## config.mk

```make
export PLATFORM = asap7
export DESIGN_NAME = serial_frame_rx_ctrl
export DESIGN_NICKNAME = d
export VERILOG_FILES = /design/src/rtl/serial_rx_pkg.sv /design/src/rtl/bit_tick_counter.sv /design/src/rtl/serial_frame_rx_ctrl.sv
export SDC_FILE = /design/constraint.sdc
export NUM_CORES = 1
export LEC_CHECK = 0
export BUFFER_PORTS_ARGS = -buffer_cell BUFx2_ASAP7_75t_R
export CAP_MARGIN = 25
export CORE_MARGIN = 1.2
export CORE_UTILIZATION = 40
export CORNER = WC
export DETAILED_ROUTE_END_ITERATION = 8
export SLEW_MARGIN = 20
export SYNTH_ARGS = -nofsm -noshare
export SYNTH_HDL_FRONTEND = slang
export SYNTH_HIERARCHICAL = 1
export SYNTH_MINIMUM_KEEP_SIZE = 0
export SYNTH_SLANG_ARGS = --single-unit
export TNS_END_PERCENT = 20
```

## constraint.sdc

```tcl
# times in ps, capacitances in fF
create_clock -name clk -period 610 [get_ports clk]
set_clock_uncertainty 20 [all_clocks]
set_input_delay 0 -clock clk [delete_from_list [all_inputs] [get_ports clk]]
set_output_delay 0 -clock clk [all_outputs]
set_load 5 [all_outputs]
```

## src/rtl/serial_rx_pkg.sv

```systemverilog
// Shared types and defaults for the serial frame receive controller.
// Holds the FSM state encoding and the default bit timing / frame width.
package serial_rx_pkg;

    localparam int unsigned DIVISOR_DEFAULT   = 500;
    localparam int unsigned DATA_BITS_DEFAULT = 5;

    typedef enum logic [1:0] {
        IDLE  = 2'd0,
        START = 2'd1,
        DATA  = 2'd2,
        STOP  = 2'd3
    } rx_state_e;

endpackage

```

## src/rtl/bit_tick_counter.sv

```systemverilog
// Loadable down-counter that produces a clock-enable tick for mid-bit sampling.
// It parks at zero (tick held) until the controller reloads it.
module bit_tick_counter #(
    parameter int unsigned CNT_W = 9
) (
    input  logic             clk,
    input  logic             rst,
    input  logic             load,
    input  logic [CNT_W-1:0] load_val,
    output logic             tick
);

    logic [CNT_W-1:0] cnt_q;
    logic [CNT_W-1:0] cnt_d;

    always_comb begin
        cnt_d = cnt_q;
        if (load) begin
            cnt_d = load_val;
        end else if (cnt_q != '0) begin
            cnt_d = cnt_q - CNT_W'(1);
        end
    end

    always_ff @(posedge clk or posedge rst) begin
        if (rst) begin
            cnt_q <= '0;
        end else begin
            cnt_q <= cnt_d;
        end
    end

    // Tick is a pure decode of the count register, so it is glitch-free.
    assign tick = (cnt_q == '0);

endmodule

```

## src/rtl/serial_frame_rx_ctrl.sv

```systemverilog
// Serial frame receiver: start detect, mid-bit sampling, stop check and
// valid/ready presentation of the captured frame (first bit at MSB).
module serial_frame_rx_ctrl
    import serial_rx_pkg::*;
#(
    parameter int unsigned DIVISOR   = DIVISOR_DEFAULT,
    parameter int unsigned DATA_BITS = DATA_BITS_DEFAULT
) (
    input  logic                 clk,
    input  logic                 rst,
    input  logic                 data_in,
    input  logic                 out_ready,
    output logic [DATA_BITS-1:0] out_data,
    output logic                 out_valid,
    output logic                 busy,
    output logic                 frame_err,
    output logic                 overrun
);

    localparam int unsigned CNT_W = $clog2(DIVISOR);
    localparam int unsigned BC_W  = $clog2(DATA_BITS + 1);

    localparam logic [CNT_W-1:0] HALF_LOAD = CNT_W'(DIVISOR / 2 - 1);
    localparam logic [CNT_W-1:0] FULL_LOAD = CNT_W'(DIVISOR - 1);
    localparam logic [BC_W-1:0]  LAST_BIT  = BC_W'(DATA_BITS - 1);

    rx_state_e state_q, state_d;

    logic                 rx_meta_q;
    logic                 rx_s_q;
    logic [DATA_BITS-1:0] sr_q, sr_d;
    logic [BC_W-1:0]      bit_cnt_q, bit_cnt_d;
    logic [DATA_BITS-1:0] out_data_q, out_data_d;
    logic                 out_valid_q, out_valid_d;
    logic                 busy_q, busy_d;
    logic                 frame_err_q, frame_err_d;
    logic                 overrun_q, overrun_d;

    logic             tick;
    logic             cnt_load;
    logic [CNT_W-1:0] cnt_load_val;

    // Two-flop synchronizer; idle line level is high.
    always_ff @(posedge clk or posedge rst) begin
        if (rst) begin
            rx_meta_q <= 1'b1;
            rx_s_q    <= 1'b1;
        end else begin
            rx_meta_q <= data_in;
            rx_s_q    <= rx_meta_q;
        end
    end

    bit_tick_counter #(
        .CNT_W (CNT_W)
    ) u_tick (
        .clk      (clk),
        .rst      (rst),
        .load     (cnt_load),
        .load_val (cnt_load_val),
        .tick     (tick)
    );

    always_comb begin
        state_d      = state_q;
        sr_d         = sr_q;
        bit_cnt_d    = bit_cnt_q;
        out_data_d   = out_data_q;
        out_valid_d  = out_valid_q && !out_ready;
        frame_err_d  = 1'b0;
        overrun_d    = 1'b0;
        cnt_load     = 1'b0;
        cnt_load_val = FULL_LOAD;

        case (state_q)
            IDLE: begin
                if (!rx_s_q) begin
                    state_d      = START;
                    cnt_load     = 1'b1;
                    cnt_load_val = HALF_LOAD;
                end
            end
            START: begin
                if (tick) begin
                    if (!rx_s_q) begin
                        state_d   = DATA;
                        bit_cnt_d = '0;
                        cnt_load  = 1'b1;
                    end else begin
                        state_d = IDLE;
                    end
                end
            end
            DATA: begin
                if (tick) begin
                    sr_d      = DATA_BITS'({sr_q, rx_s_q});
                    bit_cnt_d = bit_cnt_q + BC_W'(1);
                    cnt_load  = 1'b1;
                    if (bit_cnt_q == LAST_BIT) begin
                        state_d = STOP;
                    end
                end
            end
            STOP: begin
                if (tick) begin
                    state_d = IDLE;
                    if (rx_s_q) begin
                        // A pending frame may be replaced only if accepted in this same cycle.
                        if (!out_valid_q || out_ready) begin
                            out_data_d  = sr_q;
                            out_valid_d = 1'b1;
                        end else begin
                            overrun_d = 1'b1;
                        end
                    end else begin
                        frame_err_d = 1'b1;
                    end
                end
            end
            default: begin
                state_d = IDLE;
            end
        endcase

        busy_d = (state_d != IDLE);
    end

    always_ff @(posedge clk or posedge rst) begin
        if (rst) begin
            state_q     <= IDLE;
            sr_q        <= '0;
            bit_cnt_q   <= '0;
            out_data_q  <= '0;
            out_valid_q <= 1'b0;
            busy_q      <= 1'b0;
            frame_err_q <= 1'b0;
            overrun_q   <= 1'b0;
        end else begin
            state_q     <= state_d;
            sr_q        <= sr_d;
            bit_cnt_q   <= bit_cnt_d;
            out_data_q  <= out_data_d;
            out_valid_q <= out_valid_d;
            busy_q      <= busy_d;
            frame_err_q <= frame_err_d;
            overrun_q   <= overrun_d;
        end
    end

    assign out_data  = out_data_q;
    assign out_valid = out_valid_q;
    assign busy      = busy_q;
    assign frame_err = frame_err_q;
    assign overrun   = overrun_q;

endmodule
```

### After elaboration in Yosys (flattened, before gate mapping)

Index checks and enable logic that the tools add are counted.

* input port bits: 4
* bits in registers: 30
* output and inout port bits: 9
* logic and storage cells: 61

* reduce and logical (&&, ||, !) cells: 13
* equality and inequality tests: 7
* add/sub/neg operators: 2
* mux-type cells: 28

Operator list (number)
* $mux 9: 4
* $mux 1: 12
* $mux 2: 6
* $logic_not 9->1: 1
* $mux 3: 3
* $reduce_bool 9->1: 1
* $sub 9x1->9 const B: 1
* $pmux 2 s4: 1
* $reduce_and 4->1: 2
* $ne 2x2->1 const B: 3
* $pmux 3 s2: 1
* $reduce_bool 2->1: 3
* $eq 2x2->1 const B: 2
* $add 3x1->3 const B: 1
* $eq 3x3->1 const B: 1
* $pmux 1 s3: 1
* $eq 2x1->1 const B: 1
* $logic_not 1->1: 2
* $logic_not 2->1: 1
* $reduce_and 2->1: 1
* $logic_and 1x1->1: 1
* $logic_or 1x1->1: 1

### Longest topological paths before layout

Gate-level depths: netlist of run 1.

* depth after elaboration: 6
* mapped depth: 10
* gate-level depth less buffers: 8

### Modules after synthesis

Netlist of run 1, hierarchy kept.

By module, submodules not included
* serial_frame_rx_ctrl: area an instance 15.353 sq um, sequential area each 7.961 sq um, cells an instance 106, times used 1
* bit_tick_counter: area an instance 8.515 sq um, sequential area each 3.412 sq um, cells an instance 54, times used 1

### Least setup slack after synthesis of run 1

Ideal clock, no wire load.

* path kind: register -> register
* from: register u_tick.cnt_q[0]
* to: register u_tick.cnt_q[2]
* arrival time: 515.5 ps
* clock period less this slack: 570.0 ps
* stages on the path, launching flop included: 11
* buffers on the path: 2
* slack: 40.0 ps
* cell sequence: DFFASRHQNx1 -> AND5x2 -> NAND3x1 -> INVx1 -> BUFx2 -> AO21x1 -> AO21x1 -> INVx1 -> BUFx2 -> OA21x2 -> AO22x2

* longest elaborated chain between the ends: 4
* elaborated cells between the ends (all ways): 9
* those cells by class: 1 x add/sub; 5 x mux; 3 x reduce/logical

RTL lines
* from (decl): RTL line bit_tick_counter.sv:13 `logic [CNT_W-1:0] cnt_q;`
* from (signal assigned): RTL line bit_tick_counter.sv:29 `cnt_q <= cnt_d;`
* $logic_not 9->1 (*): RTL line bit_tick_counter.sv:34 `assign tick = (cnt_q == '0);`
* named net tick: RTL line serial_frame_rx_ctrl.sv:39 `logic tick;`
* $mux 1, on equally long branches
* $pmux 1 s3 (*): RTL line serial_frame_rx_ctrl.sv:75 `case (state_q)`
* named net cnt_load: RTL line serial_frame_rx_ctrl.sv:40 `logic cnt_load;`
* $mux 9 or $reduce_bool 2->1 (tied branches)

The timed path passes the listed nets; every way through them passes the cells marked *. The select of a mux whose other input is x is not followed.
A chain may end at the register's enable or synchronous reset.

### Worst setup path after layout of run 1

* from: register u_tick.cnt_q[1]
* to: register out_data_q[4], in the netlist out_data[4]

* longest elaborated chain between the ends: 2

RTL lines
* $logic_not 9->1: RTL line bit_tick_counter.sv:34
* named net tick: RTL line serial_frame_rx_ctrl.sv:39
* $reduce_and 4->1 (no line)
* to (signal assigned): RTL line serial_frame_rx_ctrl.sv:142 `out_data_q <= out_data_d;`
* to (decl): RTL line serial_frame_rx_ctrl.sv:33 `logic [DATA_BITS-1:0] out_data_q, out_data_d;`

The timed path passes the listed nets, and every way through them passes these cells.

==> impl_metrics.ini, run 1 <==
[timing]
setup-violations-final = 0
relSlewSlack_pct = 46.9
finalHoldViolations = 0
fin_crit_sh_pct = 93.0
slew_violations = 0
tns_ps = 0
timing.final.crit_period_ps = 568
max_freq_mhz = 1760
tightestPinTransition_ps = 170
rsz0062_at_grt = no
setup_ws_ps = 42.5

[finish]
drive_gt1_share_pct = 32.4
insertedDiodeCount = 0
area_growth_pct = 22.2
fin_nets = 225
fillCellCount = 304
fin_util_pct = 50.3
finish.instance_area_um2 = 29.2

[run]
maxCapViolCount = 0

[route]
vias = 1636
drt_iter0_drc = 26
wl_per_cell_um = 1.42
m3WireLength_um = 196
drc_errors = 0
wl_um = 396
m4RoutedLength_um = 28
ant_nets = 0
wl_m2_um = 163
drtPass1Iterations = 3
avgViaCountPerCell = 5.88

[critical_path]
worstPathArrival_ps = 594
crit_path_max_fanout = 19
cp-startpoint = u_tick/cnt_q[1]
end_kind = register
cp.required_ps = 637
crit_type = reg -> reg
cpPeakStageDelay_ps = 120
cpMostUsedCell = INVx1
critPathSlowestCell = DFFASRHQNx1
reg2reg_from = u_tick/cnt_q[1]
critPathLaunchType = register
crit_chain = AND5x2 > NAND3x1 > INVx1 > BUFx2 > INVx1 > OR5x1 > AOI21x1

[die]
dieArea_um2 = 102
io_pins = 13
die_w_um = 10.1
fp.coreArea_um2 = 58.0
initial_core_util_pct = 41.2
fp.dieH_um = 10.1
row_count = 28

[clock_network]
cts_tree = built
cts_resized = 0
cts.clk_slew.worst_paths_ps = 50
numCtsBuffers = 5
clk_path_buf_depth = 2
h-tree-depth = 2
cts.sinks = 30
cts-root-buf = BUFx2
cts_setup_buffers = 0
clock_latency_ps = 76

[power]
pwr-share-seq_pct = 40.2
p_sw_share_pct = 34.4
power_frac_comb_pct = 37.8
p_clk_share_pct = 22.0
vdd_ir_drop_max_v = 0.00125
p_sw_uw = 51.9
p_int_uw = 98.7
leakage_nw = 277
powerDensity_nw_per_um2 = 5170

[synthesis]
synth-seq-area-share_pct = 47.6
synth_warnings = 33
ys_async_sr_fraction_pct = 100
synthDistinctLibCells = 34
synth_cells = 160
ys.flop_type = DFFASRHQNx1
synth_area_per_cell_um2 = 0.149
synth_seq_cells = 30
synth_area_um2 = 23.9

[placed_design]
placed_cell_area_um2 = 27.4
post-dp-hpwl_um = 302
dp_slack_ps = 43.2
gp_congestion = 0.575
port_buffers = 12

[global_route]
grt_pass1_vias = 1500
grt_max_degree = 20
grt_pass1_wl_um = 689
gr-total-overflow = 0
grt_use_total_pct = 5.21

[hold_path]
hp-start = out_ready
hold_class = in -> reg

[status]
status = completed
[layout by cell type, fill, tap and decap left out, types with 2 or more instances in the layout]
master,count
AND3x1,9
DFFASRHQNx1,30
AOI211x1,2
AND4x2,2
AND5x1,6
AO21x1,5
INVx1,25
OA21x2,2
TIEHIx1,35
XNOR2x2,3
AO31x2,2
OR2x2,4
AND4x1,6
NOR2x1,7
AO32x1,2
BUFx2,37
INVx4,2
AO22x2,3
AND2x2,10
OR3x1,4
AOI21x1,11
NAND2x1,2
[cell type report]
| type | count | area, um2 | area share, % |
|---|---|---|---|
| clock buffer | 7 | 0.744 | 2.55 |
| clock inverter | 1 | 0.0875 | 0.300 |
| inverter | 26 | 1.18 | 4.05 |
| multi-input combinational | 90 | 10.2 | 35.1 |
| sequential | 30 | 11.4 | 39.0 |
| tap | 56 | 1.63 | 5.60 |
| tie | 36 | 1.57 | 5.40 |
| timing repair buffer | 32 | 2.33 | 8.00 |
[flip-flops by register name (all words and copies together) (netlist names)]
signal,count
bit_cnt_q,3
sr_q,5
rx_s_q,1
u_tick/cnt_q,9
overrun,1
state_q,2
busy,1
rx_meta_q,1
frame_err,1
out_data,5
out_valid,1
[routing by layer]
metal | part of all wire, % | vias to the layer above | global-route usage [%]
M1 | - | 632 | -
M2 | 41 | 929 | 11.8
M3 | 49 | 65 | 10.1
M4 | 7.1 | 10 | 1.94
M5 | 2.0 | 0 | 1.51
M6 | 0 | 0 | 0
M7 | 0 | - | 0
[worst max-delay path, delay by kind of cell (launching register included)]
kind	cells	cell delay (ps)
flip-flops	1	120
AND/OR/NAND/NOR	3	220
buffers and inverters	3	150
AO/OA/AOI/OAI	1	28
[per-stage QoR]
stage	power, mW	cells	hold slack (ps)
2_1_floorplan	0.110	193	-38.9
3_3_place_gp	0.117	257	-12.9
3_5_place_dp	0.118	257	-13.0
4_1_cts	0.151	278	3.39
5_1_grt	0.157	278	3.24
6_report	0.151	278	5.19
[cell usage after synthesis (2+ instances only)]
| library cell | number | area, um2 |
|---|---|---|
| AOI211x1 | 2 | 0.350 |
| TIEHIx1 | 2 | 0.0875 |
| AOI21x1 | 11 | 1.28 |
| BUFx2 | 9 | 0.656 |
| AND3x1 | 9 | 0.787 |
| AND4x1 | 6 | 0.612 |
| AO22x2 | 3 | 0.437 |
| AND4x2 | 2 | 0.233 |
| INVx1 | 25 | 1.09 |
| NAND2x1 | 2 | 0.175 |
| AND2x2 | 10 | 0.875 |
| OA21x2 | 2 | 0.204 |
| BUFx6f | 2 | 0.292 |
| AO31x2 | 2 | 0.467 |
| AO21x1 | 5 | 0.437 |
| NOR2x1 | 7 | 0.612 |
| OR2x2 | 4 | 0.350 |
| AO32x1 | 2 | 0.233 |
| XNOR2x2 | 3 | 0.481 |
| AND5x1 | 6 | 0.700 |
| OR3x1 | 4 | 0.350 |
| DFFASRHQNx1 | 30 | 11.4 |
[what timing repair did]
| action | CTS | global route |
|---|---|---|
| hold buffers | 13 | 0 |
| endpoints found under the setup margin | 0 | 0 |
| hold endpoints to repair | 29 | 0 |
[final timing paths]
kind,endpoint,slack [ps],depth (start not counted)
worst max register to register,out_data[4],42,7
worst min register to register,rx_s_q,48,1
worst max-delay path,out_data[4],42,7
worst min-delay path,overrun,5,6
max in group asynchronous,rx_meta_q,396,6
min in group asynchronous,u_tick/cnt_q[8],13,6
[cells by family (layout without fill, tap and decap cells)]
group	count (synthesis)	count (layout)	share of synthesized area [%]
simple gates	53	53	22.1
buf+inv	37	66	8.92
compound gates	33	33	18.1
flops	30	30	47.6
xor+xnor	4	4	2.69
other cells	3	36	0.550
[power by group through the flow]
stage                     combinational, mW  sequential [mW]  clock, mW
after CTS                            0.0571           0.0607     0.0337
after global placement               0.0554           0.0614          0
final                                0.0570           0.0607     0.0332
after detailed placement             0.0560           0.0619          0
after global routing                 0.0601           0.0616     0.0353
after floorplan                      0.0489           0.0614          0
No activity file was read; power rests on OpenSTA's default activity.
==> run 2, diff against run 1 <==
--- a/config.mk
+++ b/config.mk
@@ -5,7 +5,7 @@
 export SDC_FILE = /design/constraint.sdc
 export NUM_CORES = 1
 export LEC_CHECK = 0
-export BUFFER_PORTS_ARGS = -buffer_cell BUFx2_ASAP7_75t_R
+export BUFFER_PORTS_ARGS = -buffer_cell BUFx3_ASAP7_75t_R
 export CAP_MARGIN = 25
 export CORE_MARGIN = 1.2
 export CORE_UTILIZATION = 40
==> run 2 against run 1 <==
  * Sequential power is 0.7% lower
  * Combinational power is 2% higher
  * Clock power grew 3%
  * Total power increased by 0.90%
  * First-iteration DRC count shrank 7.7%
  * Fmax is 1.1% higher
  * Largest cell class unchanged
==> impl_metrics.ini, run 2 (same netlist as run 1, synthesis figures left out) <==
[global_route]
grt_max_degree = 21
grt_use_total_pct = 5.07
grt_pass1_wl_um = 663
gr-total-overflow = 0
grt_pass1_vias = 1466

[critical_path]
critPathSlowestCell = DFFASRHQNx1
critPathLaunchType = register
cpMostUsedCell = INVx1
r2r_slack_ps = 48
crit_chain = AND5x2 > NAND3x1 > INVx1 > BUFx2 > INVx1 > OR5x1 > AOI21x1
crit_type = reg -> reg
critPathTopFamily = simple AND/OR/NAND/NOR gates
end_kind = register
cpPeakStageDelay_ps = 119
path_buf_inv = 3
worstPathArrival_ps = 584
crit_path_max_fanout = 20
cp.required_ps = 632

[placed_design]
post-dp-hpwl_um = 301
gp_congestion = 0.561
dpl.cell_count = 257
port_buffers = 12
placed_cell_area_um2 = 27.6
dp_slack_ps = 50.6

[die]
io_pins = 13
initial_core_util_pct = 41.2
row_count = 28
die_w_um = 10.1
fp.coreArea_um2 = 58.0
dieArea_um2 = 102
fp.dieH_um = 10.1

[route]
avgViaCountPerCell = 5.80
drc_errors = 0
ant_nets = 0
drt_iter0_drc = 24
drtPass1Iterations = 3
vias = 1612
wl_per_cell_um = 1.44
wl_um = 399

[finish]
multi_input_area_um2 = 10.2
largest_reg_flops = 9
mostFrequentLayoutCell = TIEHIx1
area_growth_pct = 23.2
final_cell_mix = TIEHIx1, DFFASRHQNx1, INVx1, BUFx2, BUFx3
seqCellArea_um2 = 11.4
insertedDiodeCount = 0
fin_nets = 225
finish.instance_area_um2 = 29.4
drive_gt1_share_pct = 32.4
regMostFlops = u_tick/cnt_q
fillCellCount = 308
final_cells = 278

[power]
powerDensity_nw_per_um2 = 5180
vdd_ir_drop_max_v = 0.00128
leakage_nw = 287

[clock_network]
clock_latency_ps = 74
cts.clk_slew.worst_paths_ps = 45
cts-root-buf = BUFx2
cts.sinks = 30
cts_resized = 0
cts_tree = built
h-tree-depth = 2
numCtsBuffers = 5
clk_path_buf_depth = 2

[timing]
tightestPinTransition_ps = 133
relSlewSlack_pct = 58.3
setup-violations-final = 0
rsz0062_at_grt = no
whs_ps = 1.85
slew_violations = 0
max_freq_mhz = 1780
fin_crit_sh_pct = 92.1
tns_ps = 0
finalHoldViolations = 0
setup_ws_ps = 48.4
timing.final.crit_period_ps = 562

[hold_path]
hold_class = in -> async

[status]
status = completed

[run]
maxCapViolCount = 0
==> run 2: worst paths after layout <==
check,startpoint,end,depth (start not counted)
setup / recovery,u_tick/cnt_q[1],out_data[4],7
hold / removal,rst,u_tick/cnt_q[7],5
setup reg to reg,u_tick/cnt_q[1],out_data[4],7
hold reg to reg,rx_meta_q,rx_s_q,1
max in group asynchronous,rst,rx_s_q,6
min in group clk,out_ready,overrun,6
==> run 2: power breakdown <==
part	switching [mW]	internal, mW	total (mW)
sequential	0.0100	0.0502	0.0603
clock	0.0147	0.0194	0.0341
combinational	0.0253	0.0324	0.0579
==> run 2: metrics by stage <==
step | util [%] | power, mW
after floorplan | - | 0.110
after global placement | 47.5 | 0.118
after detailed placement | 47.5 | 0.118
after CTS | 50.6 | 0.153
after global routing | 50.7 | 0.158
final | 50.7 | 0.152
==> run 2: what timing repair did <==
action,4_1_cts,5_1_grt
setup buffers,0,0
hold buffers,12,1
hold endpoints to repair,24,1
==> run 2: area by class of cell <==
type	count	share of cell area, %
clock buffer	8	3.03
tie	36	5.36
tap	56	5.56
inverter	26	4.02
multi-input combinational	90	34.8
timing repair buffer	32	8.53
sequential	30	38.7
==> run 2: worst register-to-register path: stages (launching register included) <==
cell,delay [ps]
DFFASRHQNx1,119
AND5x2,88
NAND3x1,26
INVx1,26
BUFx2,72
INVx1,45
OR5x1,109
AOI21x1,29
==> run 2: per-layer routing <==
| metal | routed length, um | vias to the layer above | GRT usage, % | share of wire (%) |
|---|---|---|---|---|
| M7 | 0 | - | 0 | 0 |
| M6 | 0 | 0 | 0 | 0 |
| M5 | 5 | 0 | 1.13 | 1.3 |
| M4 | 42 | 9 | 1.94 | 11 |
| M3 | 195 | 77 | 9.77 | 49 |
| M2 | 156 | 894 | 11.9 | 39 |
| M1 | - | 632 | - | - |
